===== config.mk =====
export PLATFORM = ihp-sg13g2
export DESIGN_NAME = button_event_decoder_flat
export DESIGN_NICKNAME = d
export VERILOG_FILES = /design/src/rtl/button_event_if.sv /design/src/rtl/button_event_decoder.sv /design/src/flat_wrapper.sv
export SDC_FILE = /design/constraint.sdc
export NUM_CORES = 1
export LEC_CHECK = 0
export BUFFER_PORTS_ARGS = -buffer_cell sg13g2_buf_2
export CAP_MARGIN = 20
export CORE_MARGIN = 30
export CORE_UTILIZATION = 45
export CTS_CLUSTER_DIAMETER = 80
export DETAILED_ROUTE_END_ITERATION = 10
export GPL_ROUTABILITY_DRIVEN = 0
export PLACE_DENSITY_LB_ADDON = 0.15
export SETUP_SLACK_MARGIN = 0.2
export SLEW_MARGIN = 20
export SYNTH_ARGS = -nofsm -noshare
export SYNTH_HDL_FRONTEND = slang
export SYNTH_SLANG_ARGS = --single-unit
export TNS_END_PERCENT = 10

===== constraint.sdc =====
create_clock -name clk -period 1.8 [get_ports clk]
set_input_delay 0.36 -clock clk [delete_from_list [all_inputs] [get_ports clk]]
set_output_delay 0.36 -clock clk [all_outputs]
set_load 0.005 [all_outputs]

===== src/rtl/button_event_if.sv =====
// Debounced button level in, decoded single-cycle button events out.
// The decoder takes the slave view; the producer/observer of db takes the master view.
interface button_event_if;
  logic db;
  logic rise_tick;
  logic fall_tick;
  logic short_press;
  logic long_press;
  logic double_press;
  logic repeat_tick;
  logic long_active;

  modport master (
    output db,
    input  rise_tick, fall_tick, short_press, long_press,
           double_press, repeat_tick, long_active
  );

  modport slave (
    input  db,
    output rise_tick, fall_tick, short_press, long_press,
           double_press, repeat_tick, long_active
  );
endinterface


===== src/rtl/button_event_decoder.sv =====
// Classifies a debounced button level into edge, short/long/double press and
// auto-repeat pulses, timed by a private free-running 1 ms prescaler.
module button_event_decoder #(
  parameter int TICK_DIV  = 100_000,
  parameter int LONG_MS   = 1000,
  parameter int DBL_MS    = 300,
  parameter int REPEAT_MS = 200
) (
  input  logic         clk,
  input  logic         reset,
  button_event_if.slave bus
);

  localparam int MAX_AB = (LONG_MS > DBL_MS) ? LONG_MS : DBL_MS;
  localparam int MAX_MS = (MAX_AB > REPEAT_MS) ? MAX_AB : REPEAT_MS;
  localparam int CNT_W  = $clog2(MAX_MS) + 1;
  localparam int PRE_W  = (TICK_DIV > 1) ? $clog2(TICK_DIV) : 1;

  localparam logic [PRE_W-1:0] PRE_LAST  = PRE_W'(TICK_DIV - 1);
  localparam logic [CNT_W-1:0] LONG_LAST = CNT_W'(LONG_MS - 1);
  localparam logic [CNT_W-1:0] DBL_LAST  = CNT_W'(DBL_MS - 1);
  localparam logic [CNT_W-1:0] REP_LAST  = CNT_W'(REPEAT_MS - 1);

  typedef enum logic [2:0] {IDLE, PRESS1, LONG_HELD, GAP, PRESS2} state_t;

  state_t           state_q, state_d;
  logic [PRE_W-1:0] presc_q, presc_d;
  logic [CNT_W-1:0] ms_cnt_q, ms_cnt_d;
  logic             db_q, db_d;
  logic             rise_tick_q, rise_tick_d;
  logic             fall_tick_q, fall_tick_d;
  logic             short_press_q, short_press_d;
  logic             long_press_q, long_press_d;
  logic             double_press_q, double_press_d;
  logic             repeat_tick_q, repeat_tick_d;
  logic             long_active_q, long_active_d;

  logic rise, fall, ms_tick, cnt_clr;

  always_comb begin
    rise    = bus.db & ~db_q;
    fall    = ~bus.db & db_q;
    ms_tick = (presc_q == PRE_LAST);
    presc_d = ms_tick ? '0 : presc_q + PRE_W'(1);
    db_d    = bus.db;

    state_d        = state_q;
    short_press_d  = 1'b0;
    long_press_d   = 1'b0;
    double_press_d = 1'b0;
    repeat_tick_d  = 1'b0;
    cnt_clr        = 1'b0;

    // Release/second-press edges are checked first so they win over timeouts.
    case (state_q)
      IDLE: begin
        if (rise) state_d = PRESS1;
      end
      PRESS1: begin
        if (fall) begin
          state_d = GAP;
        end else if (ms_tick && ms_cnt_q == LONG_LAST) begin
          state_d      = LONG_HELD;
          long_press_d = 1'b1;
        end
      end
      LONG_HELD: begin
        if (fall) begin
          state_d = IDLE;
        end else if (ms_tick && ms_cnt_q == REP_LAST) begin
          repeat_tick_d = 1'b1;
          cnt_clr       = 1'b1;
        end
      end
      GAP: begin
        if (rise) begin
          state_d        = PRESS2;
          double_press_d = 1'b1;
        end else if (ms_tick && ms_cnt_q == DBL_LAST) begin
          state_d       = IDLE;
          short_press_d = 1'b1;
        end
      end
      PRESS2: begin
        if (fall) state_d = IDLE;
      end
      default: state_d = IDLE;
    endcase

    if (state_d != state_q || cnt_clr) begin
      ms_cnt_d = '0;
    end else if (ms_tick && ms_cnt_q != '1) begin
      ms_cnt_d = ms_cnt_q + CNT_W'(1);
    end else begin
      ms_cnt_d = ms_cnt_q;
    end

    rise_tick_d   = rise;
    fall_tick_d   = fall;
    long_active_d = (state_d == LONG_HELD);
  end

  // db_q resets high so a button held through reset never reports a rise.
  always_ff @(posedge clk) begin
    if (!reset) begin
      state_q        <= IDLE;
      presc_q        <= '0;
      ms_cnt_q       <= '0;
      db_q           <= 1'b1;
      rise_tick_q    <= 1'b0;
      fall_tick_q    <= 1'b0;
      short_press_q  <= 1'b0;
      long_press_q   <= 1'b0;
      double_press_q <= 1'b0;
      repeat_tick_q  <= 1'b0;
      long_active_q  <= 1'b0;
    end else begin
      state_q        <= state_d;
      presc_q        <= presc_d;
      ms_cnt_q       <= ms_cnt_d;
      db_q           <= db_d;
      rise_tick_q    <= rise_tick_d;
      fall_tick_q    <= fall_tick_d;
      short_press_q  <= short_press_d;
      long_press_q   <= long_press_d;
      double_press_q <= double_press_d;
      repeat_tick_q  <= repeat_tick_d;
      long_active_q  <= long_active_d;
    end
  end

  assign bus.rise_tick    = rise_tick_q;
  assign bus.fall_tick    = fall_tick_q;
  assign bus.short_press  = short_press_q;
  assign bus.long_press   = long_press_q;
  assign bus.double_press = double_press_q;
  assign bus.repeat_tick  = repeat_tick_q;
  assign bus.long_active  = long_active_q;

endmodule


===== src/flat_wrapper.sv =====
// flat-port wrapper written by rule: the top's interface ports become plain ports
module button_event_decoder_flat 
#(
  parameter int TICK_DIV  = 100_000,
  parameter int LONG_MS   = 1000,
  parameter int DBL_MS    = 300,
  parameter int REPEAT_MS = 200
)
  (clk, reset, bus_db, bus_rise_tick, bus_fall_tick, bus_short_press, bus_long_press, bus_double_press, bus_repeat_tick, bus_long_active);
  button_event_if bus_i ();
  input  logic clk;
  input  logic reset;
  input wire logic [$bits(bus_i.db)-1:0] bus_db;
  output wire logic [$bits(bus_i.rise_tick)-1:0] bus_rise_tick;
  output wire logic [$bits(bus_i.fall_tick)-1:0] bus_fall_tick;
  output wire logic [$bits(bus_i.short_press)-1:0] bus_short_press;
  output wire logic [$bits(bus_i.long_press)-1:0] bus_long_press;
  output wire logic [$bits(bus_i.double_press)-1:0] bus_double_press;
  output wire logic [$bits(bus_i.repeat_tick)-1:0] bus_repeat_tick;
  output wire logic [$bits(bus_i.long_active)-1:0] bus_long_active;
  assign bus_i.db = bus_db;
  assign bus_rise_tick = bus_i.rise_tick;
  assign bus_fall_tick = bus_i.fall_tick;
  assign bus_short_press = bus_i.short_press;
  assign bus_long_press = bus_i.long_press;
  assign bus_double_press = bus_i.double_press;
  assign bus_repeat_tick = bus_i.repeat_tick;
  assign bus_long_active = bus_i.long_active;
  button_event_decoder #(.TICK_DIV(TICK_DIV), .LONG_MS(LONG_MS), .DBL_MS(DBL_MS), .REPEAT_MS(REPEAT_MS)) u_core (.clk(clk), .reset(reset), .bus(bus_i));
endmodule

* Word-level counts from Yosys, hierarchy flattened
Index checks and enable logic that the tools add are counted.
** Storage, ports and cells
- Input bits :: 3
- Register bits after elaboration :: 39
- Output and inout port bits :: 7
- Word-level logic and storage cells :: 56
** Operators by class
- Reductions and logical operators :: 12
- Eq/ne operators :: 11
- Multiplexer cells :: 13
- Bitwise logic cells :: 7
- $add $sub $neg :: 2
** Operator list (count)
- 3-bit two-way mux :: 6
- 17-bit by 1-bit adder with 17-bit output, second input constant :: 1
- 17-bit == test, second input constant :: 1
- 3-bit case mux with 4 select lines :: 1
- 11-bit by 1-bit adder with 11-bit output, second input constant :: 1
- 11-bit by 10-bit == test with 1-bit output, second input constant :: 1
- 11-bit by 8-bit == test with 1-bit output, second input constant :: 1
- 11-bit by 9-bit == test with 1-bit output, second input constant :: 1
- 11-bit inequality test, second input constant :: 1
- 3-bit by 2-bit == test with 1-bit output, second input constant :: 3
- 1-bit two-way mux :: 6
- 2-bit OR reduction :: 3
- 3-bit OR reduction :: 2
- 1-bit inverter :: 5
- 1-bit logical AND :: 4
- 3-bit by 1-bit == test with 1-bit output, second input constant :: 1
- 3-bit == test, second input constant :: 1
- 3-bit logical NOT :: 1
- 3-bit inequality test :: 1
- 1-bit AND :: 2
- 2-bit AND reduction :: 1
- 1-bit logical OR :: 1

* Depth between registers and ports, before layout
Gate-level depths: netlist of the first run.
- Depth in word-level cells :: 8
- Gate-level depth with buffers :: 8
- Mapped depth without buffers :: 6

* Worst setup path after synthesis of the first run
Ideal clock, no wire load.
- Path kind :: register -> register
- Start point :: register u_core.presc_q[0]
- End point :: register u_core.ms_cnt_q[9]
- Arrival :: 1.231 ns
- Setup time :: 0.122 ns
- Required time :: 1.678 ns
- Clock period less this slack :: 1.353 ns
- Setup slack :: 0.447 ns
- Cell stages (with the launch flop) :: 7
- Path through :: dfrbpq_1 > nand4_1 > nor2_2 > nand3_1 > or4_1 > mux2_1 > nor2b_1
** Between the ends
- Longest elaborated chain between the ends :: 8
** Ends and longest elaborated chain
- start: declaration :: RTL line button_event_decoder.sv:27 : logic [PRE_W-1:0] presc_q, presc_d;
- start signal: assignment :: RTL line button_event_decoder.sv:119 : presc_q <= presc_d;
- 17-bit == test * :: RTL line button_event_decoder.sv:43 : ms_tick = (presc_q == PRE_LAST);
- 1-bit logical AND (on tied branches) :: RTL line button_event_decoder.sv:62, button_event_decoder.sv:79
- 3-bit two-way mux (on tied branches) :: RTL line button_event_decoder.sv:62, button_event_decoder.sv:79
- 3-bit two-way mux (on tied branches) :: RTL line button_event_decoder.sv:60, button_event_decoder.sv:76
- 3-bit case mux with 4 select lines :: RTL line button_event_decoder.sv:55 : case (state_q)
- 3-bit inequality test :: RTL line button_event_decoder.sv:90 : if (state_d != state_q || cnt_clr) begin
- 1-bit logical OR :: RTL line button_event_decoder.sv:90
- 2-bit OR reduction (no line)
- end signal: assignment :: RTL line button_event_decoder.sv:120 : ms_cnt_q <= ms_cnt_d;
- end: declaration :: RTL line button_event_decoder.sv:28 : logic [CNT_W-1:0] ms_cnt_q, ms_cnt_d;
Every way passes the cells marked *; elsewhere a longest branch is shown, timed or not.
A chain may end at the register's enable or synchronous reset.

* Worst setup path in the final report of the first run
- Start point :: register u_core.presc_q[9]
- End point :: register u_core.ms_cnt_q[9]
The elaborated chain is that of the path after synthesis.

==> flow_metrics.env, run 1 <==
export IMPL_diodes=0
export IMPL_slew_violations=0
export IMPL_clock_latency_ns=0.23
export IMPL_grt_pass1_vias=1667
export IMPL_irDropWorstVdd_mv=4.53
export IMPL_powerDensity_nw_per_um2=379
export IMPL_syn_to_final_growth_pct=14.0
export IMPL_min_period_over_period_pct=81.8
export IMPL_hold_viol=0
export IMPL_rows=24
export IMPL_slew_headroom_pct=86.0
export IMPL_cts_resized=0
export IMPL_drv_fanout=0
export IMPL_pin_count=10
export IMPL_routed_wl_metal4_um=81
export IMPL_hold_path_class="input port to flip-flop"
export IMPL_cts_sinks=39
export IMPL_p_comb_share_pct=3.5
export IMPL_numPortBuffers=9
export IMPL_leakage_nw=253
export IMPL_start_kind="flip-flop"
export IMPL_synth_area_leader_cell="dfrbpq_1"
export IMPL_via_per_inst=5.64
export IMPL_chipHeight_um=151
export IMPL_dr_wl_metal3_um=2610
export IMPL_ys_flop_type="dfrbpq_1"
export IMPL_overflow=0
export IMPL_drive_gt1_share_pct=7.90
export IMPL_totalWireLength_um=5530
export IMPL_grt_use_total_pct=3.48
export IMPL_dpl_cell_area_sq_um=4130
export IMPL_internal_power_mw=1.39
export IMPL_final_antenna_net_count=0
export IMPL_crit_fanout=3
export IMPL_clock_fmax_mhz=679
export IMPL_sequentialPowerShare_pct=73.4
export IMPL_synth_common_cells="39 x dfrbpq_1, 39 x nor2_1, 16 x nand2_1, 13 x nand3_1, 13 x xnor2_1"
export IMPL_end_kind="flip-flop"
export IMPL_synth_distinct_cells=29
export IMPL_max_stage_delay_ns=0.29
export IMPL_crit_slowest_cell="nor4_1"
export IMPL_drv_cap=0
export IMPL_drtIter0Drc=81
export IMPL_cp_arrival_ns=1.58
export IMPL_whs_ns=0.297
export IMPL_core_area_sq_um=8230
export IMPL_fin_setup_tns_ns=0
export IMPL_tightest_slew_ns=0.351
export IMPL_syn_avg_cell_area_sq_um=16.2
export IMPL_fillerInstances=501
export IMPL_htree_levels=3
export IMPL_die_area_sq_um=22900
export IMPL_cp_required_ns=1.90
export IMPL_first_pass_iters=4
export IMPL_cts_hold_buf=0
export IMPL_grt_pass1_wl_um=9220
export IMPL_die_x_um=151
export IMPL_synth_cell_area_sq_um=3750
export IMPL_cts_root_buf="buf_4"
export IMPL_num_vias=1642
export IMPL_fin_area_sq_um=4270
export IMPL_rsz0062_at_grt="false"
export IMPL_ys_ff_latch=39
export IMPL_switching_share_pct=14.5
export IMPL_netSwitchingPower_uw=234
export IMPL_netlist_instances=231
export IMPL_grt_max_degree=9
export IMPL_start_util_pct=45.5
export IMPL_fin_crit_ns=1.47
export IMPL_clockBufferDepth=2
export IMPL_antenna_found_initial=0
export IMPL_cts_tree="built"
export IMPL_yosys_area_top_type_share_pct=51.0
export IMPL_cts_inserted_buffers=9
export IMPL_path_class="flip-flop to flip-flop"
export IMPL_cts_clk_slew_worst_paths_ns=0.04
export IMPL_pwr_share_clk_pct=23.1
export IMPL_post_drt_wl_per_cell_um=19.0
export IMPL_ys_seq_area_share_pct=51.0
export IMPL_postCtsSetupRepairBufs=0
export IMPL_path_cells="nand2_1 > nor4_1 > nand3_1 > or4_1 > mux2_1 > nor2b_1"
export IMPL_fin_skew_ns=0.00545
export IMPL_synth_area_top_cells="dfrbpq_1 51%, nor2_1 7.6%, xnor2_1 5.0%, xor2_1 3.9%, nor4_1 3.5%"
export IMPL_ys_warn_count=1
export IMPL_route_detailed_drc=0
export IMPL_setup_viol=0
export IMPL_nWellTaps=0
export IMPL_dp_hpwl_um=4300
export IMPL_wl_metal2_um=2840
export IMPL_nNetsFinal=295
export IMPL_outcome="finished, final reports clean"
-- cell type report --
| type | count | area [sq um] | share of cell area (%) |
|---|---|---|---|
| Clock inverter | 1 | 5.44 | 0.127 |
| Sequential cell | 39 | 1910 | 44.7 |
| Inverter | 12 | 65.3 | 1.53 |
| Clock buffer | 9 | 131 | 3.06 |
| Tie cell | 39 | 283 | 6.62 |
| Timing Repair Buffer | 17 | 142 | 3.31 |
| Multi-Input combinational cell | 174 | 1740 | 40.6 |
-- registers in the layout, indices dropped and copies added, names as in the netlist --
signal                   count
u_core.db_q                  1
u_core.state_q               3
u_core.bus.double_press      1
u_core.bus.long_press        1
u_core.bus.long_active       1
u_core.bus.rise_tick         1
u_core.presc_q              17
u_core.ms_cnt_q             11
u_core.bus.fall_tick         1
u_core.bus.short_press       1
u_core.bus.repeat_tick       1
-- final timing paths --
path	start	endpoint	slack, ns	cells past startpoint
worst max-delay path	u_core.presc_q[9]$_SDFF_PP0_	u_core.ms_cnt_q[9]$_SDFFE_PP0P_	0.33	6
worst min-delay path	reset	u_core.db_q$_SDFF_PN1_	0.30	2
worst max register to register	u_core.presc_q[9]$_SDFF_PP0_	u_core.ms_cnt_q[9]$_SDFFE_PP0P_	0.33	6
worst min register to register	u_core.presc_q[0]$_SDFF_PP0_	u_core.presc_q[0]$_SDFF_PP0_	0.32	1
-- layer usage --
layer / global-route usage, % / part of all wire (%)
Metal4: 0 / 1.5
Metal3: 5.71 / 47
Metal5: 0 / 0
Metal2: 8.53 / 51
-- worst max-delay path, delay by kind of cell (launching register included) --
family,cells,cell delay (ns)
muxes,1,0.14
and+or+nand+nor,5,1.00
DFF,1,0.21
-- cell usage in the layout, fill, tap and decap left out, types with 4 or more instances in the layout --
cell       n
a21oi_1   10
nor2b_1    6
o21ai_1    4
nand2_1   16
buf_1      7
nor3_1     8
xor2_1    10
inv_1     13
dfrbpq_1  39
nand2b_1   6
nand4_1   10
tiehi     39
buf_4      9
nor4_1    11
and2_1     6
or2_1      7
buf_2     10
nor2_1    39
xnor2_1   13
nand3_1   13
-- cell families (layout without fill, tap and decap cells) --
group | Yosys count | in the layout | share of synthesized area [%]
compound gates | 15 | 15 | 3.78
xor+xnor | 23 | 23 | 8.91
buf+inv | 17 | 39 | 2.76
flops | 39 | 39 | 51.0
mux | 2 | 2 | 0.969
other cells | 1 | 39 | 0.194
simple gates | 134 | 134 | 32.4
-- per-stage QoR --
| stage | setup slack (ns) | power, mW | instances | util, % |
|---|---|---|---|---|
| final | 0.327 | 1.62 | 291 | 51.9 |
| after global routing | 0.219 | 1.68 | 291 | 51.9 |
| after CTS | 0.327 | 1.64 | 291 | 51.8 |
| after detailed placement | 0.276 | 1.26 | 281 | 50.1 |
| after global placement | 0.277 | 1.26 | 281 | 50.1 |
| after floorplan | 0.447 | 1.24 | 269 | - |
-- power groups by stage --
stage	sequential (mW)	combinational (mW)	clock [mW]
floorplan	1.20	0.0431	0
global placement	1.20	0.0567	0
detailed placement	1.20	0.0558	0
CTS	1.19	0.0561	0.391
global route	1.19	0.0650	0.421
finish	1.19	0.0563	0.375
Power figures use the tool's default switching activity.
==> inputs of run 2 (changes only) <==
==> constraint.sdc (replaced) <==
create_clock -name clk -period 1.5 [get_ports clk]
set_input_delay 0.3 -clock clk [delete_from_list [all_inputs] [get_ports clk]]
set_output_delay 0.3 -clock clk [all_outputs]
set_load 0.005 [all_outputs]
==> run 2 against run 1 <==
Against the previous run: sequential share of layout area shrank 2.9 points; register-to-register slack lost 0.17 ns; critical path depth grew 2; maximum frequency grew 10%.
==> flow_metrics.env, run 2 (synthesis gave the netlist of run 1 again) <==
export IMPL_critPathLaunch="u_core.presc_q[6]$_SDFF_PP0_"
export IMPL_first_pass_iters=4
export IMPL_syn_to_final_growth_pct=22.2
export IMPL_timing_rr_end="u_core.ms_cnt_q[4]$_SDFFE_PP0P_"
export IMPL_grt_use_total_pct=3.71
export IMPL_htree_levels=3
export IMPL_grt_pass1_vias=1743
export IMPL_rr_worst_depth=8
export IMPL_cts_sinks=39
export IMPL_drv_fanout=0
export IMPL_dp_hpwl_um=4560
export IMPL_start_kind="flip-flop"
export IMPL_layout_common_cells="39 x nor2_1, 39 x tiehi, 37 x buf_1"
export IMPL_largest_register_ffs=17
export IMPL_chipHeight_um=151
export IMPL_post_drt_wl_per_cell_um=19.3
export IMPL_rows=24
export IMPL_slew_headroom_pct=90.5
export IMPL_fin_setup_tns_ns=0
export IMPL_path_cells="or2_1 > nor4_2 > nand3_1 > buf_1 > a21oi_1 > or3_1 > buf_8 > nor2_1"
export IMPL_die_x_um=151
export IMPL_num_vias=1723
export IMPL_max_stage_delay_ns=0.23
export IMPL_slew_violations=0
export IMPL_via_per_inst=5.32
export IMPL_fin_crit_ns=1.34
export IMPL_die_area_sq_um=22900
export IMPL_cts_root_buf="buf_4"
export IMPL_cp_depth=8
export IMPL_grt_pass1_wl_um=9810
export IMPL_clockBufferDepth=2
export IMPL_route_detailed_drc=0
export IMPL_setup_viol=0
export IMPL_core_area_sq_um=8230
export IMPL_worstReg2RegStart="u_core.presc_q[6]$_SDFF_PP0_"
export IMPL_critPathBufInv=2
export IMPL_final_antenna_net_count=0
export IMPL_outcome="finished, final reports clean"
export IMPL_cts_hold_buf=0
export IMPL_leakage_nw=240
export IMPL_endpoint="u_core.ms_cnt_q[4]$_SDFFE_PP0P_"
export IMPL_nNetsFinal=322
export IMPL_cp_arrival_ns=1.45
export IMPL_drtIter0Drc=135
export IMPL_pin_count=10
export IMPL_totalWireLength_um=6240
export IMPL_routed_wl_metal4_um=127
export IMPL_path_class="flip-flop to flip-flop"
export IMPL_crit_slowest_cell="dfrbpq_1"
export IMPL_wl_metal2_um=3460
export IMPL_whs_ns=0.244
export IMPL_cts_clk_slew_worst_paths_ns=0.05
export IMPL_hold_path_class="input port to flip-flop"
export IMPL_powerDensity_nw_per_um2=442
export IMPL_cts_inserted_buffers=9
export IMPL_cts_tree="built"
export IMPL_grt_max_degree=9
export IMPL_tightest_slew_ns=0.239
export IMPL_irDropWorstVdd_mv=4.37
export IMPL_drive_gt1_share_pct=10.2
export IMPL_cp_top_family="simple AND/OR/NAND/NOR gates"
export IMPL_hold_viol=0
export IMPL_top_regs="u_core.presc_q (17), u_core.ms_cnt_q (11), u_core.state_q (3)"
export IMPL_drv_cap=0
export IMPL_clock_latency_ns=0.23
export IMPL_diodes=0
export IMPL_numPortBuffers=9
export IMPL_fin_skew_ns=0.00756
export IMPL_crit_fanout=7
export IMPL_start_util_pct=45.5
export IMPL_reg2reg_slack_ns=0.16
export IMPL_rsz0062_at_grt="true"
export IMPL_antenna_found_initial=0
export IMPL_regMostFlops="u_core.presc_q"
export IMPL_overflow=0
export IMPL_dr_wl_metal3_um=2650
export IMPL_clock_fmax_mhz=747
export IMPL_cp_required_ns=1.61
export IMPL_min_period_over_period_pct=89.2
export IMPL_end_kind="flip-flop"
export IMPL_nWellTaps=0
-- run 2: changes by cell type in the layout (fill, tap and decap cells not counted), sizes merged --
cell / delta
buf: +33
-- run 2: timing repair --
item	in CTS	in global routing
endpoints found under the setup margin	12	27
pin swaps	2	11
resized for setup	2	5
setup buffers	5	11
-- run 2: stage by stage --
stage	cell area, sq um	setup WS (ns)	util, %	std cells	power, mW
6_report	4580	0.161	55.6	324	2.02
3_5_place_dp	4230	0.0750	51.3	292	1.52
3_3_place_gp	4230	0.113	51.3	292	1.52
4_1_cts	4470	0.167	54.3	313	2.04
5_1_grt	4580	0.0740	55.6	324	2.09
2_1_floorplan	4030	0.173	-	269	1.50
-- run 2: power breakdown --
| group | internal [mW] | switching (mW) |
|---|---|---|
| logic | 0.0281 | 0.0486 |
| registers | 1.42 | 0.0102 |
| clock network | 0.267 | 0.248 |
-- run 2: worst min-delay path by stage --
| stage | start | endpoint | slack, ns | depth (start not counted) |
|---|---|---|---|---|
| floorplan | u_core.presc_q[0]$_SDFF_PP0_ | u_core.presc_q[0]$_SDFF_PP0_ | 0.26 | 1 |
| global placement | u_core.presc_q[0]$_SDFF_PP0_ | u_core.presc_q[0]$_SDFF_PP0_ | 0.27 | 1 |
| detailed placement | u_core.presc_q[0]$_SDFF_PP0_ | u_core.presc_q[0]$_SDFF_PP0_ | 0.27 | 1 |
| CTS | reset | u_core.db_q$_SDFF_PN1_ | 0.23 | 2 |
| global route | reset | u_core.db_q$_SDFF_PN1_ | 0.24 | 2 |
| finish | reset | u_core.db_q$_SDFF_PN1_ | 0.24 | 2 |
-- run 2: cell type report --
class                           count  area (sq um)
Fill cell                         482          3650
Sequential cell                    39          1920
Timing Repair Buffer               44           357
Clock inverter                      1          5.44
Tie cell                           39           283
Clock buffer                       15           174
Inverter                           12          65.3
Multi-Input combinational cell    174          1780
-- run 2: metal layers --
layer / part of all wire [%] / GRT usage (%)
Metal5: 0 / 0
Metal4: 2.0 / 0
Metal3: 43 / 5.80
Metal2: 55 / 9.47
-- run 2: worst register-to-register path, stage delays in order (launching register included) --
cell and delay [ns]:
dfrbpq_1 0.23, or2_1 0.13, nor4_2 0.19, nand3_1 0.16, buf_1 0.12, a21oi_1 0.09
or3_1 0.16, buf_8 0.11, nor2_1 0.03
==> inputs of run 3 (changes only) <==
--- a/config.mk
+++ b/config.mk
@@ -5,6 +5,7 @@
 export SDC_FILE = /design/constraint.sdc
 export NUM_CORES = 1
 export LEC_CHECK = 0
+export ABC_AREA = 1
 export BUFFER_PORTS_ARGS = -buffer_cell sg13g2_buf_2
 export CAP_MARGIN = 20
 export CORE_MARGIN = 30
==> constraint.sdc (replaced) <==
create_clock -name clk -period 1.5 [get_ports clk]
set_input_delay 0 -clock clk [delete_from_list [all_inputs] [get_ports clk]]
set_output_delay 0 -clock clk [all_outputs]
set_load 0.005 [all_outputs]
==> run 3 against run 2 <==
Against the previous run: wire length down 17%; final cell count down 4.6%; synthesized area fell by 6.8%; combinational power decreased by 18%; final area shrank 6.7%; register-to-register slack hardly changed; first-iteration DRC count is 56% lower; critical path depth rose by 1; critical path type unchanged; largest power group unchanged; highest routed layer unchanged.
==> flow_metrics.env, run 3 <==
export IMPL_outcome="finished, final reports clean"
export IMPL_clock_fmax_mhz=743
export IMPL_leakage_nw=221
export IMPL_drtIter0Drc=59
export IMPL_dp_hpwl_um=3750
export IMPL_dpl_cell_count=282
export IMPL_diodes=0
export IMPL_crit_slowest_cell="dfrbpq_2"
export IMPL_synth_area_top_cells="dfrbpq_1 55%, nor2_1 9.1%, nor3_1 5.7%, inv_1 5.3%, nand2_1 3.3%"
export IMPL_hold_path_class="input port to flip-flop"
export IMPL_sequentialPowerShare_pct=73.8
export IMPL_max_stage_delay_ns=0.20
export IMPL_crit_fanout=4
export IMPL_drv_cap=0
export IMPL_grt_pass1_vias=1503
export IMPL_fin_crit_ns=1.35
export IMPL_min_period_over_period_pct=89.8
export IMPL_rr_worst_depth=9
export IMPL_synthMostInstantiatedCell="nor2_1"
export IMPL_synth_common_cells="44 x nor2_1, 39 x dfrbpq_1, 34 x inv_1, 22 x nor3_1, 16 x nand2_1"
export IMPL_via_per_inst=4.98
export IMPL_powerDensity_nw_per_um2=451
export IMPL_synth_area_leader_cell="dfrbpq_1"
export IMPL_cp_required_ns=1.61
export IMPL_worstReg2RegStart="u_core.presc_q[0]$_SDFF_PP0_"
export IMPL_cp_top_family="simple AND/OR/NAND/NOR gates"
export IMPL_ys_flop_type="dfrbpq_1"
export IMPL_yosys_area_top_type_share_pct=54.7
export IMPL_drive_gt1_share_pct=16.2
export IMPL_min_delay_start="bus_db"
export IMPL_pin_count=10
export IMPL_grt_pass1_wl_um=8190
export IMPL_layout_common_cells="42 x nor2_1, 39 x tiehi, 33 x dfrbpq_1"
export IMPL_path_cells="nand2_2 > nor3_2 > nand4_1 > nor3_2 > nand4_1 > nor3_2 > nand2_2 > nand2b_2 > nor2b_2"
export IMPL_timing_rr_end="u_core.presc_q[16]$_SDFF_PP0_"
export IMPL_irDropWorstVdd_mv=2.92
export IMPL_synth_distinct_cells=26
export IMPL_clockBufferDepth=2
export IMPL_min_to="u_core.bus.fall_tick$_SDFF_PN0_"
export IMPL_p_comb_share_pct=3.3
export IMPL_cts_sinks=39
export IMPL_final_instance_count_excl_fill=309
export IMPL_post_drt_wl_per_cell_um=16.8
export IMPL_nNetsFinal=313
export IMPL_clock_latency_ns=0.22
export IMPL_final_antenna_net_count=0
export IMPL_chipHeight_um=148
export IMPL_end_kind="flip-flop"
export IMPL_critPathBufInv=0
export IMPL_totalWireLength_um=5180
export IMPL_htree_levels=3
export IMPL_tightest_slew_ns=0.254
export IMPL_critPathMostFrequentCell="nor3_2"
export IMPL_largest_register_ffs=17
export IMPL_antenna_found_initial=0
export IMPL_reg2reg_slack_ns=0.15
export IMPL_die_area_sq_um=21900
export IMPL_internal_power_mw=1.66
export IMPL_numPortBuffers=9
export IMPL_netlist_instances=228
export IMPL_nWellTaps=0
export IMPL_cts_clk_slew_worst_paths_ns=0.04
export IMPL_setup_viol=0
export IMPL_die_x_um=148
export IMPL_ys_ff_latch=39
export IMPL_core_area_sq_um=7640
export IMPL_pwr_share_clk_pct=22.9
export IMPL_top_regs="u_core.presc_q (17), u_core.ms_cnt_q (11), u_core.state_q (3)"
export IMPL_grt_use_total_pct=3.31
export IMPL_syn_to_final_growth_pct=22.3
export IMPL_path_class="flip-flop to flip-flop"
export IMPL_netSwitchingPower_uw=264
export IMPL_fin_skew_ns=0.00554
export IMPL_start_kind="flip-flop"
export IMPL_cts_root_buf="buf_4"
export IMPL_ys_warn_count=1
export IMPL_syn_avg_cell_area_sq_um=15.3
export IMPL_grt_max_degree=9
export IMPL_final_common_cell="nor2_1"
export IMPL_overflow=0
export IMPL_cts_tree="built"
export IMPL_switching_share_pct=13.7
export IMPL_first_pass_iters=4
export IMPL_hold_depth=4
export IMPL_num_vias=1540
export IMPL_drv_fanout=0
export IMPL_cp_arrival_ns=1.45
export IMPL_slew_violations=0
export IMPL_rows=23
export IMPL_critPathLaunch="u_core.presc_q[0]$_SDFF_PP0_"
export IMPL_ys_seq_area_share_pct=54.7
export IMPL_fin_setup_tns_ns=0
export IMPL_synth_cell_area_sq_um=3490
export IMPL_slew_headroom_pct=89.9
export IMPL_regMostFlops="u_core.presc_q"
export IMPL_route_detailed_drc=0
export IMPL_finalPower_mw=1.93
export IMPL_rsz0062_at_grt="true"
export IMPL_hold_viol=0
export IMPL_start_util_pct=45.7
export IMPL_cts_inserted_buffers=9
==> run 3: cell count changes after synthesis, sizes merged, moves of 6 or more <==
cell,delta
xor2,-8
nand3,-6
inv,+22
nor3,+16
or2,-6
xnor2,-10
==> run 3: repair_timing <==
item,CTS,global route
endpoints found under the setup margin,24,28
hold buffers,2,0
setup buffers,8,7
hold endpoints to repair,2,0
gates resized for setup,5,18
pin swaps,5,11
==> run 3: through the flow <==
step | worst slack, ns | instance area (sq um) | hold WS, ns | util (%)
after CTS | 0.132 | 4170 | 0.0130 | 54.6
after floorplan | 0.133 | 3770 | 0.0690 | -
after global routing | 0.0267 | 4270 | 0.00913 | 56.0
final | 0.153 | 4270 | 0.0189 | 56.0
after detailed placement | 0.0299 | 3910 | 0.160 | 51.2
after global placement | 0.0553 | 3910 | 0.158 | 51.2
==> run 3: metal layers <==
layer   up-vias  GRT usage (%)  wire, um  share of wire, %
Metal3       15           5.12      2020                39
Metal4        0              0        57               1.1
Metal2      628           8.51      3100                60
Metal5        -              0         0                 0
Metal1      897              -         -                 -
==> run 3: worst max-delay path by stage <==
stage	to	slack [ns]	cells past startpoint
3_5_place_dp	u_core.ms_cnt_q[5]$_SDFFE_PP0P_	0.03	11
2_1_floorplan	u_core.presc_q[16]$_SDFF_PP0_	0.13	9
5_1_grt	u_core.ms_cnt_q[8]$_SDFFE_PP0P_	0.03	9
6_report	u_core.presc_q[16]$_SDFF_PP0_	0.15	9
4_1_cts	u_core.presc_q[16]$_SDFF_PP0_	0.13	9
3_3_place_gp	u_core.presc_q[16]$_SDFF_PP0_	0.06	9
==> run 3: final cells by class <==
cell class                      count  area [sq um]
Clock buffer                        9           131
Timing Repair Buffer               36           316
Clock inverter                      1          5.44
Fill cell                         442          3360
Multi-Input combinational cell    151          1420
Tie cell                           39           283
Sequential cell                    39          1920
Inverter                           34           192
==> run 3: power groups by stage <==
stage | registers (mW) | clock network [mW] | logic, mW
finish | 1.42 | 0.442 | 0.0632
global route | 1.42 | 0.503 | 0.0716
CTS | 1.42 | 0.459 | 0.0592
detailed placement | 1.44 | 0 | 0.0509
global placement | 1.44 | 0 | 0.0508
floorplan | 1.44 | 0 | 0.0368
==> run 3: worst reg2reg max path: cells and delay by family, from the launching register on <==
| kind | cells | stage delay (ns) |
|---|---|---|
| simple gates | 9 | 1.03 |
| flops | 1 | 0.20 |
==> run 3: logic make-up after synthesis <==
kind of cell / count (synthesis) / share of synthesized area (%)
buf+inv: 37 / 5.97
simple gates: 132 / 33.2
xor+xnor: 5 / 2.08
flops: 39 / 54.7
other cells: 1 / 0.208
compound gates: 14 / 3.79
